The PDK used here is ASAP7 with modified .lib files: the timing, capacitance and power values were changed, while the .lef, .gds and wire RC files are unchanged. All results below are for the modified .lib, and differ from what the original PDK gives.

`config.mk`:
```
export PLATFORM = asap7
export DESIGN_NAME = operand_fetch
export DESIGN_NICKNAME = d
export VERILOG_FILES = /design/src/rtl/dibu_pkg.sv /design/src/rtl/operand_scoreboard.sv /design/src/rtl/operand_fetch.sv
export SDC_FILE = /design/constraint.sdc
export NUM_CORES = 1
export LEC_CHECK = 0
export ABC_CLOCK_PERIOD_IN_PS = 343
export BUFFER_PORTS_ARGS = -buffer_cell BUFx2_ASAP7_75t_R
export CORE_MARGIN = 1.5
export CORE_UTILIZATION = 37
export CORNER = WC
export CTS_BUF_LIST = BUFx4_ASAP7_75t_R BUFx8_ASAP7_75t_R
export DETAILED_ROUTE_END_ITERATION = 10
export MAX_ROUTING_LAYER = M5
export PLACE_DENSITY = 0.72
export REMOVE_ABC_BUFFERS = 1
export SYNTH_ARGS = -nofsm -noshare
export SYNTH_HDL_FRONTEND = slang
export SYNTH_HIERARCHICAL = 1
export SYNTH_MINIMUM_KEEP_SIZE = 0
export SYNTH_SLANG_ARGS = --single-unit
export WC_NLDM_LIB_FILES = /design/modified/asap7sc7p5t_AO_RVT_SS_nldm_211120.lib /design/modified/asap7sc7p5t_INVBUF_RVT_SS_nldm_220122.lib /design/modified/asap7sc7p5t_OA_RVT_SS_nldm_211120.lib /design/modified/asap7sc7p5t_SIMPLE_RVT_SS_nldm_211120.lib /design/modified/asap7sc7p5t_SEQ_RVT_SS_nldm_220123.lib
```
`constraint.sdc`:
```
# times in ps, capacitances in fF
create_clock -name clk -period 343 [get_ports clk]
set_input_delay 17.15 -clock clk [delete_from_list [all_inputs] [get_ports clk]]
set_output_delay 17.15 -clock clk [all_outputs]
set_load 2 [all_outputs]
```
`src/rtl/dibu_pkg.sv`:
```
// Shared definitions for the operand fetch stage.
// Holds the datapath widths, the fetch FSM state encoding and a one-hot
// index decoder used by the register scoreboard.
package dibu_pkg;

    localparam int DATA_W    = 8;
    localparam int REG_IDX_W = 3;
    localparam int NUM_REGS  = 8;
    localparam int OP_W      = 5;

    typedef enum logic [1:0] {
        ST_IDLE  = 2'd0,
        ST_READ  = 2'd1,
        ST_LATCH = 2'd2,
        ST_VALID = 2'd3
    } fetch_state_t;

    // One-hot mask selecting register idx.
    function automatic logic [NUM_REGS-1:0] idx_onehot(input logic [REG_IDX_W-1:0] idx);
        logic [NUM_REGS-1:0] one;
        one = {{(NUM_REGS-1){1'b0}}, 1'b1};
        return one << idx;
    endfunction

endpackage

```
`src/rtl/operand_scoreboard.sv`:
```
// Register scoreboard: one pending bit per architectural register.
// Ports:
//   clk, rst           clock, synchronous active-high reset (clears all bits)
//   set_en, set_idx    mark register set_idx as awaiting writeback
//   clr_en, clr_idx    writeback arrived for register clr_idx
//   query_a, query_b   source indices of the instruction being offered
//   hazard             1 when either queried register is pending
// A set and a clear to the same index in one cycle leaves the bit set.
// The query reads the registered vector, so a clear is seen one cycle later.
module operand_scoreboard
    import dibu_pkg::*;
(
    input  logic                 clk,
    input  logic                 rst,
    input  logic                 set_en,
    input  logic [REG_IDX_W-1:0] set_idx,
    input  logic                 clr_en,
    input  logic [REG_IDX_W-1:0] clr_idx,
    input  logic [REG_IDX_W-1:0] query_a,
    input  logic [REG_IDX_W-1:0] query_b,
    output logic                 hazard
);

    logic [NUM_REGS-1:0] pending;
    logic [NUM_REGS-1:0] set_mask;
    logic [NUM_REGS-1:0] clr_mask;

    // Decode set/clear requests into masks.
    always_comb begin
        set_mask = {NUM_REGS{1'b0}};
        clr_mask = {NUM_REGS{1'b0}};
        if (set_en) begin
            set_mask = idx_onehot(set_idx);
        end else begin
            set_mask = {NUM_REGS{1'b0}};
        end
        if (clr_en) begin
            clr_mask = idx_onehot(clr_idx);
        end else begin
            clr_mask = {NUM_REGS{1'b0}};
        end
    end

    // Pending vector: clear first, then OR in the set so the set wins.
    always_ff @(posedge clk) begin
        if (rst) begin
            pending <= {NUM_REGS{1'b0}};
        end else begin
            pending <= (pending & ~clr_mask) | set_mask;
        end
    end

    assign hazard = pending[query_a] | pending[query_b];

endmodule

```
`src/rtl/operand_fetch.sv`:
```
// Operand fetch stage: accepts one decoded instruction at a time, reads its
// two source operands from an external registered register bank and offers
// them downstream with a valid/ready handshake. Writebacks are forwarded to
// the bank every cycle and always take priority over a read; a read that
// collides with a writeback is simply retried.
// Build option: DIBU_SCOREBOARD_EN adds a pending-register scoreboard that
// stalls instructions whose sources await writeback; without it the stage
// never stalls in IDLE.
// Ports:
//   clk, rst                       clock, synchronous active-high reset
//   in_valid/in_ready, in_op, in_ri_a, in_ri_b, in_ri_d, in_wen
//                                  decoded instruction input
//   rb_ri_a, rb_ri_b, rb_ri_d, rb_rw, rb_d, rb_a, rb_b
//                                  register bank interface
//   out_valid/out_ready, out_op, out_a, out_b, out_ri_d, out_wen
//                                  fetched instruction output
//   wb_valid, wb_ri_d, wb_d        writeback request (no backpressure)
module operand_fetch
    import dibu_pkg::*;
(
    input  logic                 clk,
    input  logic                 rst,
    input  logic                 in_valid,
    output logic                 in_ready,
    input  logic [OP_W-1:0]      in_op,
    input  logic [REG_IDX_W-1:0] in_ri_a,
    input  logic [REG_IDX_W-1:0] in_ri_b,
    input  logic [REG_IDX_W-1:0] in_ri_d,
    input  logic                 in_wen,
    output logic [REG_IDX_W-1:0] rb_ri_a,
    output logic [REG_IDX_W-1:0] rb_ri_b,
    output logic [REG_IDX_W-1:0] rb_ri_d,
    output logic                 rb_rw,
    output logic [DATA_W-1:0]    rb_d,
    input  logic [DATA_W-1:0]    rb_a,
    input  logic [DATA_W-1:0]    rb_b,
    output logic                 out_valid,
    input  logic                 out_ready,
    output logic [OP_W-1:0]      out_op,
    output logic [DATA_W-1:0]    out_a,
    output logic [DATA_W-1:0]    out_b,
    output logic [REG_IDX_W-1:0] out_ri_d,
    output logic                 out_wen,
    input  logic                 wb_valid,
    input  logic [REG_IDX_W-1:0] wb_ri_d,
    input  logic [DATA_W-1:0]    wb_d
);

    fetch_state_t          state;
    fetch_state_t          state_next;
    logic                  hazard;
    logic                  accept;
    logic [OP_W-1:0]       lat_op;
    logic [REG_IDX_W-1:0]  lat_ri_a;
    logic [REG_IDX_W-1:0]  lat_ri_b;
    logic [REG_IDX_W-1:0]  lat_ri_d;
    logic                  lat_wen;
    logic [DATA_W-1:0]     opnd_a;
    logic [DATA_W-1:0]     opnd_b;

`ifdef DIBU_SCOREBOARD_EN
    logic out_fire;

    assign out_fire = out_valid & out_ready & lat_wen;

    operand_scoreboard u_scoreboard (
        .clk     (clk),
        .rst     (rst),
        .set_en  (out_fire),
        .set_idx (lat_ri_d),
        .clr_en  (wb_valid & ~rst),
        .clr_idx (wb_ri_d),
        .query_a (in_ri_a),
        .query_b (in_ri_b),
        .hazard  (hazard)
    );
`else
    assign hazard = 1'b0;
`endif

    assign accept = in_valid & in_ready;

    // Writeback owns the bank write port whenever it is present; reset masks it.
    assign rb_rw   = wb_valid & ~rst;
    assign rb_ri_d = wb_ri_d;
    assign rb_d    = wb_d;
    // Read indices stay on the latched sources, so any rw=0 cycle reads them.
    assign rb_ri_a = lat_ri_a;
    assign rb_ri_b = lat_ri_b;

    assign out_op   = lat_op;
    assign out_a    = opnd_a;
    assign out_b    = opnd_b;
    assign out_ri_d = lat_ri_d;
    assign out_wen  = lat_wen;

    // FSM state register.
    always_ff @(posedge clk) begin
        if (rst) begin
            state <= ST_IDLE;
        end else begin
            state <= state_next;
        end
    end

    // FSM next-state logic; a writeback in READ forces a retry of the read.
    always_comb begin
        state_next = state;
        case (state)
            ST_IDLE: begin
                if (accept) begin
                    state_next = ST_READ;
                end else begin
                    state_next = ST_IDLE;
                end
            end
            ST_READ: begin
                if (wb_valid) begin
                    state_next = ST_READ;
                end else begin
                    state_next = ST_LATCH;
                end
            end
            ST_LATCH: begin
                state_next = ST_VALID;
            end
            ST_VALID: begin
                if (out_ready) begin
                    state_next = ST_IDLE;
                end else begin
                    state_next = ST_VALID;
                end
            end
            default: begin
                state_next = ST_IDLE;
            end
        endcase
    end

    // FSM outputs; both handshake outputs are forced low while in reset.
    always_comb begin
        in_ready  = 1'b0;
        out_valid = 1'b0;
        case (state)
            ST_IDLE: begin
                in_ready = ~rst & ~hazard;
            end
            ST_VALID: begin
                out_valid = ~rst;
            end
            default: begin
                in_ready  = 1'b0;
                out_valid = 1'b0;
            end
        endcase
    end

    // Instruction fields latched on accept; operands captured in LATCH.
    always_ff @(posedge clk) begin
        if (rst) begin
            lat_op   <= {OP_W{1'b0}};
            lat_ri_a <= {REG_IDX_W{1'b0}};
            lat_ri_b <= {REG_IDX_W{1'b0}};
            lat_ri_d <= {REG_IDX_W{1'b0}};
            lat_wen  <= 1'b0;
            opnd_a   <= {DATA_W{1'b0}};
            opnd_b   <= {DATA_W{1'b0}};
        end else begin
            if (accept) begin
                lat_op   <= in_op;
                lat_ri_a <= in_ri_a;
                lat_ri_b <= in_ri_b;
                lat_ri_d <= in_ri_d;
                lat_wen  <= in_wen;
            end
            if (state == ST_LATCH) begin
                opnd_a <= rb_a;
                opnd_b <= rb_b;
            end
        end
    end

endmodule

```
`asap7_excerpts/config.mk`:
```
# Some lines of asap7/config.mk
# A value set with ?= is a default, which the design's own settings replace.
export DONT_USE_CELLS          = *x1p*_ASAP7* *xp*_ASAP7*
export DONT_USE_CELLS          += SDF* ICG*
export PLACE_DENSITY ?= 0.60
export MIN_ROUTING_LAYER       ?= M2
export MIN_CLK_ROUTING_LAYER   ?= M4
export MAX_ROUTING_LAYER       ?= M7
```
`asap7_excerpts/tech.lef`:
```
# Some lines of asap7/lef/asap7_tech_1x_201209.lef
LAYER M1
  TYPE ROUTING ;
  DIRECTION VERTICAL ;
  PITCH 0.036 ;
  WIDTH 0.018 ;
END M1
LAYER M2
  TYPE ROUTING ;
  DIRECTION HORIZONTAL ;
  WIDTH 0.018 ;
  PITCH 0.045 0.036 ;
END M2
LAYER M3
  TYPE ROUTING ;
  DIRECTION VERTICAL ;
  PITCH 0.036 ;
  WIDTH 0.018 ;
END M3
LAYER M4
  TYPE ROUTING ;
  DIRECTION HORIZONTAL ;
  PITCH 0.048 ;
  WIDTH 0.024 ;
END M4
LAYER M5
  TYPE ROUTING ;
  DIRECTION VERTICAL ;
  PITCH 0.048 ;
  WIDTH 0.024 ;
END M5
LAYER M6
  TYPE ROUTING ;
  DIRECTION HORIZONTAL ;
  PITCH 0.064 ;
  WIDTH 0.032 ;
END M6
LAYER M7
  TYPE ROUTING ;
  DIRECTION VERTICAL ;
  PITCH 0.064 ;
  WIDTH 0.032 ;
  TYPE ROUTING ;
  DIRECTION VERTICAL ;
END M7
# Some lines of asap7/lef/asap7sc7p5t_28_R_1x_220121a.lef
SITE asap7sc7p5t
  CLASS CORE ;
  SIZE 0.054 BY 0.270 ;
END asap7sc7p5t
```
`asap7_excerpts/setRC.tcl`:
```
# Some lines of asap7/setRC.tcl
# Resistance in kohm and capacitance in fF, per um of wire. Final timing uses extracted values instead.
set_layer_rc -layer M2 -resistance 4.62311E-02 -capacitance 1.84542E-01
set_layer_rc -layer M3 -resistance 3.63251E-02 -capacitance 1.53955E-01
set_layer_rc -layer M4 -resistance 2.03083E-02 -capacitance 1.89434E-01
set_layer_rc -layer M5 -resistance 1.93005E-02 -capacitance 1.71593E-01
set_layer_rc -layer M6 -resistance 1.18619E-02 -capacitance 1.76146E-01
set_layer_rc -layer M7 -resistance 1.25311E-02 -capacitance 1.47030E-01
set_wire_rc -signal -resistance 3.23151E-02 -capacitance 1.73323E-01
set_wire_rc -clock -resistance 5.13971E-02 -capacitance 1.44549E-01
```
`asap7_excerpts/modified/cells.lib`:
```
/* Modified .lib (not the original ASAP7 values) */
/* Excerpt of the modified library that the flow read. It holds, for a selection of cell families,
   the type with the most total area after synthesis (run 1). Some cells of the worst setup path
   after synthesis (run 1) are included. Some of that path's arcs have their delay table, with only
   the index points near the path's slews and loads. The other tables are samples, cut to their
   first index points. Units and nominal conditions, the same in each file, are given once.
   Everything else is left out. */
/* /design/modified/asap7sc7p5t_AO_RVT_SS_nldm_211120.lib (modified) */
library (asap7sc7p5t_AO_RVT_SS_nldm_211120) {
  delay_model : table_lookup;
  capacitive_load_unit (1,ff);
  leakage_power_unit : "1pW";
  time_unit : "1ps";
  voltage_unit : "1V";
  nom_voltage : 0.63;
  lu_table_template (delay_template_7x7_x1) {
    variable_1 : input_net_transition;
    variable_2 : total_output_net_capacitance;
  }
  cell (AOI211x1_ASAP7_75t_R) {
    area : 0.17496;
    leakage_power () {
      value : 1606.3;
    }
    pin (Y) {
      direction : output;
      function : "(!A1 * !B * !C) + (!A2 * !B * !C)";
      timing () {
        related_pin : "A1";
        timing_sense : negative_unate;
        timing_type : combinational;
        cell_rise (delay_template_7x7_x1) {
          index_1 ("5, 10, 20");
          index_2 ("0.72, 1.44, 2.88");
          values ( \
            "15.3192, 20.6679, 31.3203", \
            "16.4049, 21.7579, 32.4177", \
            "18.1304, 23.5168, 34.1832" \
          );
        }
      }
    }
    pin (A1) {
      direction : input;
      capacitance : 0.623799;
      rise_capacitance : 0.62167;
      fall_capacitance : 0.623799;
    }
    pin (A2) {
      direction : input;
      capacitance : 0.691147;
      rise_capacitance : 0.683356;
      fall_capacitance : 0.691147;
    }
    pin (B) {
      direction : input;
      capacitance : 0.672495;
      rise_capacitance : 0.665333;
      fall_capacitance : 0.672495;
    }
    pin (C) {
      direction : input;
      capacitance : 0.741615;
      rise_capacitance : 0.741615;
      fall_capacitance : 0.739278;
    }
  }
}
/* /design/modified/asap7sc7p5t_INVBUF_RVT_SS_nldm_220122.lib (modified) */
library (asap7sc7p5t_INVBUF_RVT_SS_nldm_211120) {
  lu_table_template (delay_template_7x7_x1) {
    variable_1 : input_net_transition;
    variable_2 : total_output_net_capacitance;
  }
  power_lut_template (power_template_7x7_x1) {
    variable_1 : input_transition_time;
    variable_2 : total_output_net_capacitance;
  }
  cell (BUFx12f_ASAP7_75t_R) {
    area : 0.26244;
    leakage_power () {
      value : 10975.9;
    }
    pin (Y) {
      direction : output;
      function : "A";
      internal_power () {
        related_pin : "A";
        rise_power (power_template_7x7_x1) {
          index_1 ("5, 10, 20");
          index_2 ("5.76, 11.52");
          values ( \
            "0.83636, 0.869355", \
            "0.826046, 0.858677", \
            "0.804251, 0.831657" \
          );
        }
      }
    }
    pin (A) {
      direction : input;
      capacitance : 1.9147;
      rise_capacitance : 1.9147;
      fall_capacitance : 1.91384;
    }
  }
  cell (BUFx3_ASAP7_75t_R) {
    area : 0.08748;
    pin (Y) {
      direction : output;
      function : "A";
      timing () {
        related_pin : "A";
        timing_sense : positive_unate;
        timing_type : combinational;
        cell_rise (delay_template_7x7_x1) {
          index_1 ("10, 20");
          index_2 ("2.88, 5.76");
          values ( \
            "30.1295, 37.5711", \
            "34.2736, 41.7048" \
          );
        }
      }
    }
    pin (A) {
      direction : input;
      capacitance : 0.517182;
      rise_capacitance : 0.517137;
      fall_capacitance : 0.517182;
    }
  }
  cell (INVx1_ASAP7_75t_R) {
    area : 0.04374;
    leakage_power () {
      value : 891.019;
    }
    pin (Y) {
      direction : output;
      function : "!A";
    }
    pin (A) {
      direction : input;
      capacitance : 0.434075;
      rise_capacitance : 0.434075;
      fall_capacitance : 0.433584;
    }
  }
  cell (INVx2_ASAP7_75t_R) {
    area : 0.05832;
    pin (Y) {
      direction : output;
      function : "!A";
      timing () {
        related_pin : "A";
        timing_sense : negative_unate;
        timing_type : combinational;
        cell_rise (delay_template_7x7_x1) {
          index_1 ("80, 160");
          index_2 ("1.44, 2.88");
          values ( \
            "26.2468, 36.2448", \
            "34.3563, 47.9638" \
          );
        }
      }
    }
    pin (A) {
      direction : input;
      capacitance : 0.83202;
      rise_capacitance : 0.83202;
      fall_capacitance : 0.830738;
    }
  }
}
/* /design/modified/asap7sc7p5t_OA_RVT_SS_nldm_211120.lib (modified) */
library (asap7sc7p5t_OA_RVT_SS_nldm_211120) {
  lu_table_template (delay_template_7x7_x1) {
    variable_1 : input_net_transition;
    variable_2 : total_output_net_capacitance;
  }
  power_lut_template (power_template_7x7_x1) {
    variable_1 : input_transition_time;
    variable_2 : total_output_net_capacitance;
  }
  cell (OA211x2_ASAP7_75t_R) {
    area : 0.11664;
    leakage_power () {
      value : 3838.47;
    }
    pin (Y) {
      direction : output;
      function : "(A1 * B * C) + (A2 * B * C)";
      timing () {
        related_pin : "A2";
        timing_sense : positive_unate;
        timing_type : combinational;
        cell_rise (delay_template_7x7_x1) {
          index_1 ("10, 20, 40");
          index_2 ("1.44, 2.88");
          values ( \
            "32.4564, 37.8984", \
            "34.8944, 40.3332", \
            "40.1714, 45.5956" \
          );
        }
      }
      internal_power () {
        related_pin : "C";
        when : "(!A1 * A2 * B)";
        rise_power (power_template_7x7_x1) {
          index_1 ("5, 10");
          index_2 ("1.44, 2.88");
          values ( \
            "0.139878, 0.143544", \
            "0.13922, 0.142897" \
          );
        }
      }
    }
    pin (A1) {
      direction : input;
      capacitance : 0.529446;
      rise_capacitance : 0.526563;
      fall_capacitance : 0.529446;
    }
    pin (A2) {
      direction : input;
      capacitance : 0.563242;
      rise_capacitance : 0.563242;
      fall_capacitance : 0.562715;
    }
    pin (B) {
      direction : input;
      capacitance : 0.426982;
      rise_capacitance : 0.426982;
      fall_capacitance : 0.421124;
    }
    pin (C) {
      direction : input;
      capacitance : 0.438933;
      rise_capacitance : 0.438933;
      fall_capacitance : 0.430875;
    }
  }
}
/* /design/modified/asap7sc7p5t_SIMPLE_RVT_SS_nldm_211120.lib (modified) */
library (asap7sc7p5t_SIMPLE_RVT_SS_nldm_211120) {
  lu_table_template (delay_template_7x7_x1) {
    variable_1 : input_net_transition;
    variable_2 : total_output_net_capacitance;
  }
  cell (AND2x4_ASAP7_75t_R) {
    area : 0.1458;
    pin (Y) {
      direction : output;
      function : "(A * B)";
      timing () {
        related_pin : "A";
        timing_sense : positive_unate;
        timing_type : combinational;
        cell_rise (delay_template_7x7_x1) {
          index_1 ("40, 80, 160");
          index_2 ("2.88, 5.76, 11.52");
          values ( \
            "31.1445, 35.9735, 44.4713", \
            "37.4168, 42.4009, 51.0948", \
            "46.2469, 51.4686, 60.3844" \
          );
        }
      }
    }
    pin (A) {
      direction : input;
      capacitance : 0.924229;
      rise_capacitance : 0.924229;
      fall_capacitance : 0.905268;
    }
    pin (B) {
      direction : input;
      capacitance : 0.887427;
      rise_capacitance : 0.886904;
      fall_capacitance : 0.887427;
    }
  }
  cell (AND3x1_ASAP7_75t_R) {
    area : 0.08748;
    leakage_power () {
      value : 2020.45;
    }
    pin (Y) {
      direction : output;
      function : "(A * B * C)";
    }
    pin (A) {
      direction : input;
      capacitance : 0.532208;
      rise_capacitance : 0.530635;
      fall_capacitance : 0.532208;
    }
    pin (B) {
      direction : input;
      capacitance : 0.495799;
      rise_capacitance : 0.495799;
      fall_capacitance : 0.486924;
    }
    pin (C) {
      direction : input;
      capacitance : 0.495033;
      rise_capacitance : 0.495033;
      fall_capacitance : 0.484443;
    }
  }
  cell (NAND2x1_ASAP7_75t_R) {
    area : 0.08748;
    leakage_power () {
      value : 968.905;
    }
    pin (Y) {
      direction : output;
      function : "(!A) + (!B)";
      timing () {
        related_pin : "A";
        timing_sense : negative_unate;
        timing_type : combinational;
        cell_rise (delay_template_7x7_x1) {
          index_1 ("5, 10, 20");
          index_2 ("0.72, 1.44, 2.88");
          values ( \
            "13.1337, 17.2982, 25.4518", \
            "14.5763, 18.7766, 26.964", \
            "17.6803, 21.8551, 30.0428" \
          );
        }
      }
    }
    pin (A) {
      direction : input;
      capacitance : 1.05438;
      rise_capacitance : 1.05438;
      fall_capacitance : 1.01736;
    }
    pin (B) {
      direction : input;
      capacitance : 1.05387;
      rise_capacitance : 1.05376;
      fall_capacitance : 1.05387;
    }
  }
  cell (NOR2x1_ASAP7_75t_R) {
    area : 0.08748;
    leakage_power () {
      value : 1880.02;
    }
    pin (Y) {
      direction : output;
      function : "(!A * !B)";
      timing () {
        related_pin : "A";
        timing_sense : negative_unate;
        timing_type : combinational;
        cell_rise (delay_template_7x7_x1) {
          index_1 ("5, 10");
          index_2 ("0.72, 1.44, 2.88");
          values ( \
            "16.8731, 22.4997, 33.6301", \
            "18.8479, 24.5163, 35.6925" \
          );
        }
      }
    }
    pin (A) {
      direction : input;
      capacitance : 0.911999;
      rise_capacitance : 0.885699;
      fall_capacitance : 0.911999;
    }
    pin (B) {
      direction : input;
      capacitance : 0.926984;
      rise_capacitance : 0.926984;
      fall_capacitance : 0.925313;
    }
  }
  cell (OR3x1_ASAP7_75t_R) {
    area : 0.08748;
    leakage_power () {
      value : 1297.88;
    }
    pin (Y) {
      direction : output;
      function : "(A) + (B) + (C)";
      timing () {
        related_pin : "A";
        timing_sense : positive_unate;
        timing_type : combinational;
        cell_rise (delay_template_7x7_x1) {
          index_1 ("5, 10");
          index_2 ("0.72, 1.44");
          values ( \
            "15.0156, 18.8196", \
            "16.3769, 20.1996" \
          );
        }
      }
    }
    pin (A) {
      direction : input;
      capacitance : 0.620572;
      rise_capacitance : 0.620572;
      fall_capacitance : 0.619736;
    }
    pin (B) {
      direction : input;
      capacitance : 0.57732;
      rise_capacitance : 0.569869;
      fall_capacitance : 0.57732;
    }
    pin (C) {
      direction : input;
      capacitance : 0.577909;
      rise_capacitance : 0.567814;
      fall_capacitance : 0.577909;
    }
  }
}
/* /design/modified/asap7sc7p5t_SEQ_RVT_SS_nldm_220123.lib (modified) */
library (asap7sc7p5t_SEQ_RVT_SS_nldm_220123) {
  lu_table_template (delay_template_7x7) {
    variable_1 : input_net_transition;
    variable_2 : total_output_net_capacitance;
  }
  power_lut_template (passive_power_template_7x1) {
    variable_1 : input_transition_time;
  }
  cell (DFFHQNx1_ASAP7_75t_R) {
    area : 0.2916;
    leakage_power () {
      value : 3494.55;
    }
    pin (QN) {
      direction : output;
      function : "IQN";
      timing () {
        related_pin : "CLK";
        timing_sense : non_unate;
        timing_type : rising_edge;
        cell_fall (delay_template_7x7) {
          index_1 ("5, 10");
          index_2 ("1.44, 2.88, 5.76");
          values ( \
            "98.8819, 115.622, 139.992", \
            "101.197, 117.953, 142.331" \
          );
        }
      }
    }
    pin (CLK) {
      direction : input;
      capacitance : 0.410907;
      rise_capacitance : 0.410842;
      fall_capacitance : 0.410907;
      internal_power () {
        when : "(!D * !QN)";
        fall_power (passive_power_template_7x1) {
          index_1 ("5, 10, 20");
          values ( \
            "0.58218, 0.579467, 0.574182" \
          );
        }
      }
    }
    pin (D) {
      direction : input;
      capacitance : 0.482748;
      rise_capacitance : 0.482748;
      fall_capacitance : 0.477164;
    }
    ff (IQN,IQNN) {
      clocked_on : "CLK";
      next_state : "!D";
    }
  }
}
```
(results with the modified .lib)
Yosys cells after proc, flatten, opt, wreduce, memory -nomap -nowiden
Index checks and enable logic that the tools add are counted.

word-level totals
  register bits after elaboration = 33
  output and inout port bits = 45
  word-level logic and storage cells = 21

operators by class
  eq/ne operators = 3
  multiplexer cells = 6
  bitwise operators = 3
  reduce and logical (&&, ||, !) cells = 1

operators by type and width
  kind                  number
  $pmux W2 S4           1
  $eq A2 B2 Y1 const B  2
  $mux W2               2
  $mux W1               3
  $and A1 B1 Y1         2
  $eq A2 B1 Y1 const B  1
  $logic_not A2 Y1      1
  $not A1 Y1            1

Depth between registers and ports, before layout
Gate-level depths: netlist (run 1).

  depth after elaboration = 5
  depth in mapped cells = 5
  depth with buffers taken out = 3

Least setup slack after synthesis (run 1)
Ideal clock, no wire load.

  kind = register to register
  start point = register state[1]
  end point = register opnd_a[0] (netlist: out_a[0])
  library setup time = 36.3 ps
  arrival time = 281.4 ps
  setup slack = 25.3 ps
  cell stages (with the launch flop) = 5
  buffers on the path = 1
  cell sequence = DFFHQNx1 > INVx2 > AND2x4 > BUFx3 > OA211x2

between the ends
  word-level cells in the longest chain between the ends = 1

ends and longest elaborated chain
  item                    line                  source
  from (decl)             operand_fetch.sv:49   fetch_state_t state;
  from (signal assigned)  operand_fetch.sv:102  state <= state_next;
  $eq A2 B2 Y1            operand_fetch.sv:176  if (state == ST_LATCH) begin
  to (signal assigned)    operand_fetch.sv:166  opnd_a <= {DATA_W{1'b0}};
  to (signal assigned)    operand_fetch.sv:177  opnd_a <= rb_a;
  to (decl)               operand_fetch.sv:58   logic [DATA_W-1:0] opnd_a;

No other way between the ends.
A chain may end at the register's enable or synchronous reset.

Worst setup path in the final report (run 1)
  start point = register state[1]
  end point = output port out_valid

between the ends
  word-level cells in the longest chain between the ends = 2

ends and longest elaborated chain
  item          line                  source
  $eq A2 B2 Y1  operand_fetch.sv:144  case (state)
  $mux W1       operand_fetch.sv:144
  to (decl)     operand_fetch.sv:37   output logic out_valid,

No other way between the ends.

Cells and area after synthesis (run 1), for the excerpt's cell types
cells by type
  cell type        number  total area (µm²)
  DFFHQNx1         33      9.623
  OA211x2          31      3.616
  BUFx12f          6       1.575
  INVx1            34      1.487
  OR3x1            17      1.487
  NAND2x1          15      1.312
  AND3x1           2       0.175
  AOI211x1         1       0.175
  BUFx3            2       0.175
  NOR2x1           2       0.175
  AND2x4           1       0.146
  INVx2            1       0.058
  other types (6)  19      1.750
  total            164     21.753

Cell delays on the worst setup path before layout (run 1)
Ideal clock, no wire load.

launch
  kind = register to register
  launch clock arrival = 0.0 ps

arc by arc
  cell type  timing arc  edges       input transition (ps)  output load (fF)  arc delay (ps)  output arrival (ps)
  DFFHQNx1   CLK->QN     rise->fall  0.0                    5.56              135.9           135.9
  INVx2      A->Y        fall->rise  102.1                  2.34              35.4            171.3
  AND2x4     A->Y        rise->rise  44.1                   3.90              33.5            204.8
  BUFx3      A->Y        rise->rise  19.1                   5.63              41.0            245.8
  OA211x2    A2->Y       rise->rise  36.4                   0.48              35.6            281.4

at the end point
  arrival time = 281.4 ps
  required time = 306.7 ps
  setup slack = 25.3 ps

(results with the modified .lib)
==> flow_metrics.tcl, run 1 <==
set metrics [dict create \
    worst_ir_drop_vdd_mv 2.00 \
    layout_common_cells "121 x BUFx2, 33 x INVx1, 32 x DFFHQNx1, 31 x OA211x2, 17 x OR3x1" \
    pwr-share-comb 0.252 \
    cts.path.max_buffers 2 \
    fin_skew_ps 5.36 \
    slew_headroom 0.608 \
    hold_class "in2reg" \
    die_y_um 10.7 \
    violations "setup timing" \
    synthTopCellsByArea "DFFHQNx1 44%, OA211x2 17%, BUFx12f 7.2%" \
    synth_cell_types 18 \
    grt_max_degree 18 \
    min-delay-start "in_valid" \
    ys_warn_count 32 \
    layout_commonest_cell "BUFx2" \
    status "finished, violations left" \
    grt_use_total 0.0745 \
    grt_pass1_wl_um 833 \
    finalSetupViolations 2 \
    ant_nets 0 \
    hpwl_um 363 \
    crit_chain "BUFx6f > OR3x1 > INVx2 > BUFx6f" \
    path_buf_inv 3 \
    syn_inst 164 \
    critical-path-max-stage-delay_ps 132 \
    num_vias 1837 \
    leakagePower_nw 458 \
    portBuffers 69 \
    startpoint "state[1]" \
    internal_power_w 0.000190 \
    grt_pass1_vias 1898 \
    core_area_sq_um 55.5 \
    syn_area_sq_um 21.8 \
    clkTransAtPathRegs_ps 34 \
    rsz0062_at_grt "true" \
    max_cap_violations 0 \
    nets 329 \
    p_sw_frac 0.233 \
    wirelength_um 517 \
    cp_max_fo 3 \
    cpMostUsedCell "BUFx6f" \
    drc_errors 0 \
    hold_violations 0 \
    cts_tree "built" \
    cp-end-kind "primary output" \
    fmax_ghz 2.85 \
    arrival_ps 333 \
    cp-start-kind "flip-flop" \
    drt_pre_antenna_iters 2 \
    synth_area_leader_cell "DFFHQNx1" \
    clock_power_share 0.208 \
    globalplace.congestion 0.555 \
    cts_sinks 33 \
    routedWlPerCell_um 1.53 \
    period_needed_ps 350 \
    final_layout_size_suffix_gt1_frac 0.633 \
    stdcell_area_sq_um 31.4 \
    p_sw_w 0.0000579 \
    placed_cells 273 \
    seq_power_share 0.540 \
    ys_seq_elements 33 \
    via_per_inst 5.45 \
    clock-root-buffer "BUFx4" \
    cts_buffers 5 \
    tightest_slew_ps 125 \
    r2r-start "state[1]" \
    powerDensity_nw_per_um2 7930 \
    first_iter_violations 35 \
    maxSlewViolCount 0 \
    fillers 299 \
    gr-total-overflow 0 \
    crit_family "flip-flops" \
    placed_area_sq_um 26.4 \
    syn_area_per_cell_sq_um 0.133 \
    required_ps 326 \
    start_util 0.392 \
    die_x_um 10.7 \
    layout.cells.non_filler 337 \
    clk_latency_ps 86 \
    crit_type "reg2out" \
    diodes 0 \
    synth_top_area_frac 0.442 \
    fin_ws_ps -7.29 \
    finalCritPeriodShare 1.02 \
    synth_seq_area_share 0.442 \
    rows 27 \
    htreeDepth 2 \
    io-pin-count 92 \
    die_area_sq_um 114 \
    critPathSlowestCell "DFFHQNx2" \
    area_growth_pct 44.3 \
]
==> stage by stage <==
stage	hold WS (ps)	util	TNS [ps]	setup WS, ps	power (W)
2_1_floorplan	3.88	-	-2038	-99.4	0.000171
3_3_place_gp	34.4	0.476	0	17.6	0.000191
3_5_place_dp	34.4	0.476	0	13.4	0.000192
4_1_cts	7.01	0.563	-73.3	-8.04	0.000250
5_1_grt	9.90	0.566	-123	-18.4	0.000256
6_report	7.91	0.566	-7.79	-7.29	0.000249
==> path summary, 6_finish.rpt <==
check | cells past startpoint | slack [ps] | end
worst max register to register | 6 | -0.5 | state[1]
worst min-delay path | 5 | 8 | state[0]
worst min register to register | 2 | 121 | out_a[7]
worst max-delay path | 4 | -7 | out_valid
==> flip-flops by register name, indices dropped and copies added, names as in the netlist <==
name,flops
out_ri_d,3
out_a,8
out_op,5
state,2
out_b,8
rb_ri_a,3
out_wen,1
rb_ri_b,3
==> cells in the mapped netlist, drive strengths merged <==
cell	instances
BUF	22
AND3	2
OA211	31
NOR3	1
NOR2	2
AO21	1
AOI211	1
AND2	2
NAND2	15
INV	36
NAND3	1
OR3	17
DFFHQN	33
==> logic make-up (layout without fill, tap and decap cells) <==
kind of cell	after synthesis	after routing	synth area share
compound gates	33	33	0.178
simple gates	40	40	0.176
buf+inv	58	177	0.203
flops	33	33	0.442
==> power groups by stage <==
stage	clock (W)	combinational [W]	sequential [W]
final	0.0000518	0.0000627	0.000134
after global routing	0.0000555	0.0000663	0.000135
after CTS	0.0000526	0.0000628	0.000134
after detailed placement	0	0.0000528	0.000139
after global placement	0	0.0000525	0.000139
after floorplan	0	0.0000312	0.000140
==> cell type report <==
type | count | area, sq um | area share
flip-flops and latches | 33 | 9.64 | 0.307
clock buffers | 5 | 0.510 | 0.0163
inverters | 36 | 1.66 | 0.0529
repair buffers | 133 | 10.1 | 0.321
clock inverters | 3 | 0.190 | 0.00604
multi-input cells | 73 | 7.74 | 0.247
well taps | 54 | 1.57 | 0.0502
==> per-layer routing <==
metal / up-vias / GRT usage / wire, um
M7: - / - / 0
M6: 0 / - / 0
M5: 0 / 0.0311 / 48
M4: 59 / 0.0391 / 74
M3: 116 / 0.0996 / 209
M2: 908 / 0.115 / 184
M1: 754 / - / -
==> tightest hold or removal path: stages <==
cell and delay [ps]:
BUFx2 32, INVx1 14, AO21x1 20, BUFx2 25
AOI211x1 16
==> what timing repair did <==
action,in CTS,in global routing
setup buffers,3,0
setup endpoints to repair,2,20
gates resized for setup,1,4
hold endpoints to repair,33,0
hold buffers,53,0
Note: power is estimated with default switching activity, not from simulation.
==> inputs of run 2 (changes only) <==
--- a/config.mk
+++ b/config.mk
@@ -20,4 +20,5 @@
 export SYNTH_HIERARCHICAL = 1
 export SYNTH_MINIMUM_KEEP_SIZE = 0
 export SYNTH_SLANG_ARGS = --single-unit
+export TNS_END_PERCENT = 50
 export WC_NLDM_LIB_FILES = /design/modified/asap7sc7p5t_AO_RVT_SS_nldm_211120.lib /design/modified/asap7sc7p5t_INVBUF_RVT_SS_nldm_220122.lib /design/modified/asap7sc7p5t_OA_RVT_SS_nldm_211120.lib /design/modified/asap7sc7p5t_SIMPLE_RVT_SS_nldm_211120.lib /design/modified/asap7sc7p5t_SEQ_RVT_SS_nldm_220123.lib
(results with the modified .lib)
==> flow_metrics.tcl, run 2 (synthesis results as in run 1) <==
set metrics [dict create \
    layout_commonest_cell "BUFx2" \
    core_area_sq_um 55.5 \
    maxSlewViolCount 0 \
    cp-start-kind "flip-flop" \
    cts_sinks 33 \
    slew_headroom 0.608 \
    period_needed_ps 350 \
    globalplace.congestion 0.555 \
    hold_violations 0 \
    grt_max_degree 18 \
    max_cap_violations 0 \
    status "finished, violations left" \
    clock-root-buffer "BUFx4" \
    finalSetupViolations 2 \
    die_y_um 10.7 \
    num_vias 1837 \
    cp-end-kind "primary output" \
    violations "setup timing" \
    ant_nets 0 \
    p_sw_frac 0.233 \
    worst_ir_drop_vdd_mv 2.00 \
    clkTransAtPathRegs_ps 34 \
    rsz0062_at_grt "true" \
    nets 329 \
    min-delay-start "in_valid" \
    diodes 0 \
    drc_errors 0 \
    m4_length_um 74 \
    cp_max_fo 3 \
    cts.path.max_buffers 2 \
    hpwl_um 363 \
    fin_ws_ps -7.29 \
    m2_length_um 184 \
    arrival_ps 333 \
    wirelength_um 517 \
    stdcell_area_sq_um 31.4 \
    htreeDepth 2 \
    start_util 0.392 \
    grt_use_total 0.0745 \
    wl_m3_um 209 \
    finalCritPeriodShare 1.02 \
    pwr-share-comb 0.252 \
    grt_pass1_vias 1898 \
    gr-total-overflow 0 \
    cts_buffers 5 \
    required_ps 326 \
    internal_power_w 0.000190 \
    grt_pass1_wl_um 833 \
    hold_class "in2reg" \
    layout_common_cells "121 x BUFx2, 33 x INVx1, 32 x DFFHQNx1, 31 x OA211x2, 17 x OR3x1" \
    rows 27 \
    io-pin-count 92 \
    tightest_slew_ps 125 \
    clock_power_share 0.208 \
    fmax_ghz 2.85 \
    die_area_sq_um 114 \
    die_x_um 10.7 \
    first_iter_violations 35 \
    area_growth_pct 44.3 \
    crit_type "reg2out" \
    r2r-start "state[1]" \
    seq_power_share 0.540 \
    routedWlPerCell_um 1.53 \
    drt_pre_antenna_iters 2 \
    powerDensity_nw_per_um2 7930 \
    startpoint "state[1]" \
    fin_skew_ps 5.36 \
    dp_slack_ps 13.4 \
    cts_tree "built" \
    placed_area_sq_um 26.4 \
    final_layout_size_suffix_gt1_frac 0.633 \
    total_power_w 0.000249 \
    clk_latency_ps 86 \
    portBuffers 69 \
    leakagePower_nw 458 \
    via_per_inst 5.45 \
    p_sw_w 0.0000579 \
]
## run 2: metrics by stage
step / std cells / TNS, ps / hold slack, ps / utilization
2_1_floorplan: 142 / -2038 / 3.88 / -
3_3_place_gp: 273 / 0 / 34.4 / 0.476
3_5_place_dp: 273 / 0 / 34.4 / 0.476
4_1_cts: 337 / -73.3 / 7.01 / 0.563
5_1_grt: 337 / -123 / 9.90 / 0.566
6_report: 337 / -7.79 / 7.91 / 0.566
## run 2: final cells by class
class | count | area (sq um)
Timing Repair Buffer | 133 | 10.1
Clock inverter | 3 | 0.190
Sequential cell | 33 | 9.64
Fill cell | 299 | 24.1
Inverter | 36 | 1.66
Tap cell | 54 | 1.57
Multi-Input combinational cell | 73 | 7.74
Clock buffer | 5 | 0.510
## run 2: path summary, 6_finish.rpt
kind         slack [ps]   endpoint  cells past startpoint
max reg2reg        -0.5   state[1]                      6
min reg2reg         121   out_a[7]                      2
min                   8   state[0]                      5
max                  -7  out_valid                      4
## run 2: critical path, stage by stage (launching register included)
cell and delay (ps):
DFFHQNx2 132, BUFx6f 43, OR3x1 34, INVx2 13, BUFx6f 26
## run 2: what timing repair did
action,4_1_cts,5_1_grt
setup endpoints to repair,2,20
hold buffers,53,0
setup buffers,3,0
cloned,0,0
hold endpoints to repair,33,0
gates resized for setup,1,4
pin swaps,0,0
## run 2: layer usage
metal,vias to the layer above,part of all wire,global-route usage
M5,0,0.093,0.0311
M1,754,-,-
M2,908,0.36,0.115
M6,0,0,-
M7,-,0,-
M4,59,0.14,0.0391
M3,116,0.40,0.0996
## run 2: power by group through the flow
stage	Sequential (W)	Clock [W]	Combinational [W]
after floorplan	0.000140	0	0.0000312
after global placement	0.000139	0	0.0000525
after detailed placement	0.000139	0	0.0000528
after CTS	0.000134	0.0000526	0.0000628
after global routing	0.000135	0.0000555	0.0000663
final	0.000134	0.0000518	0.0000627
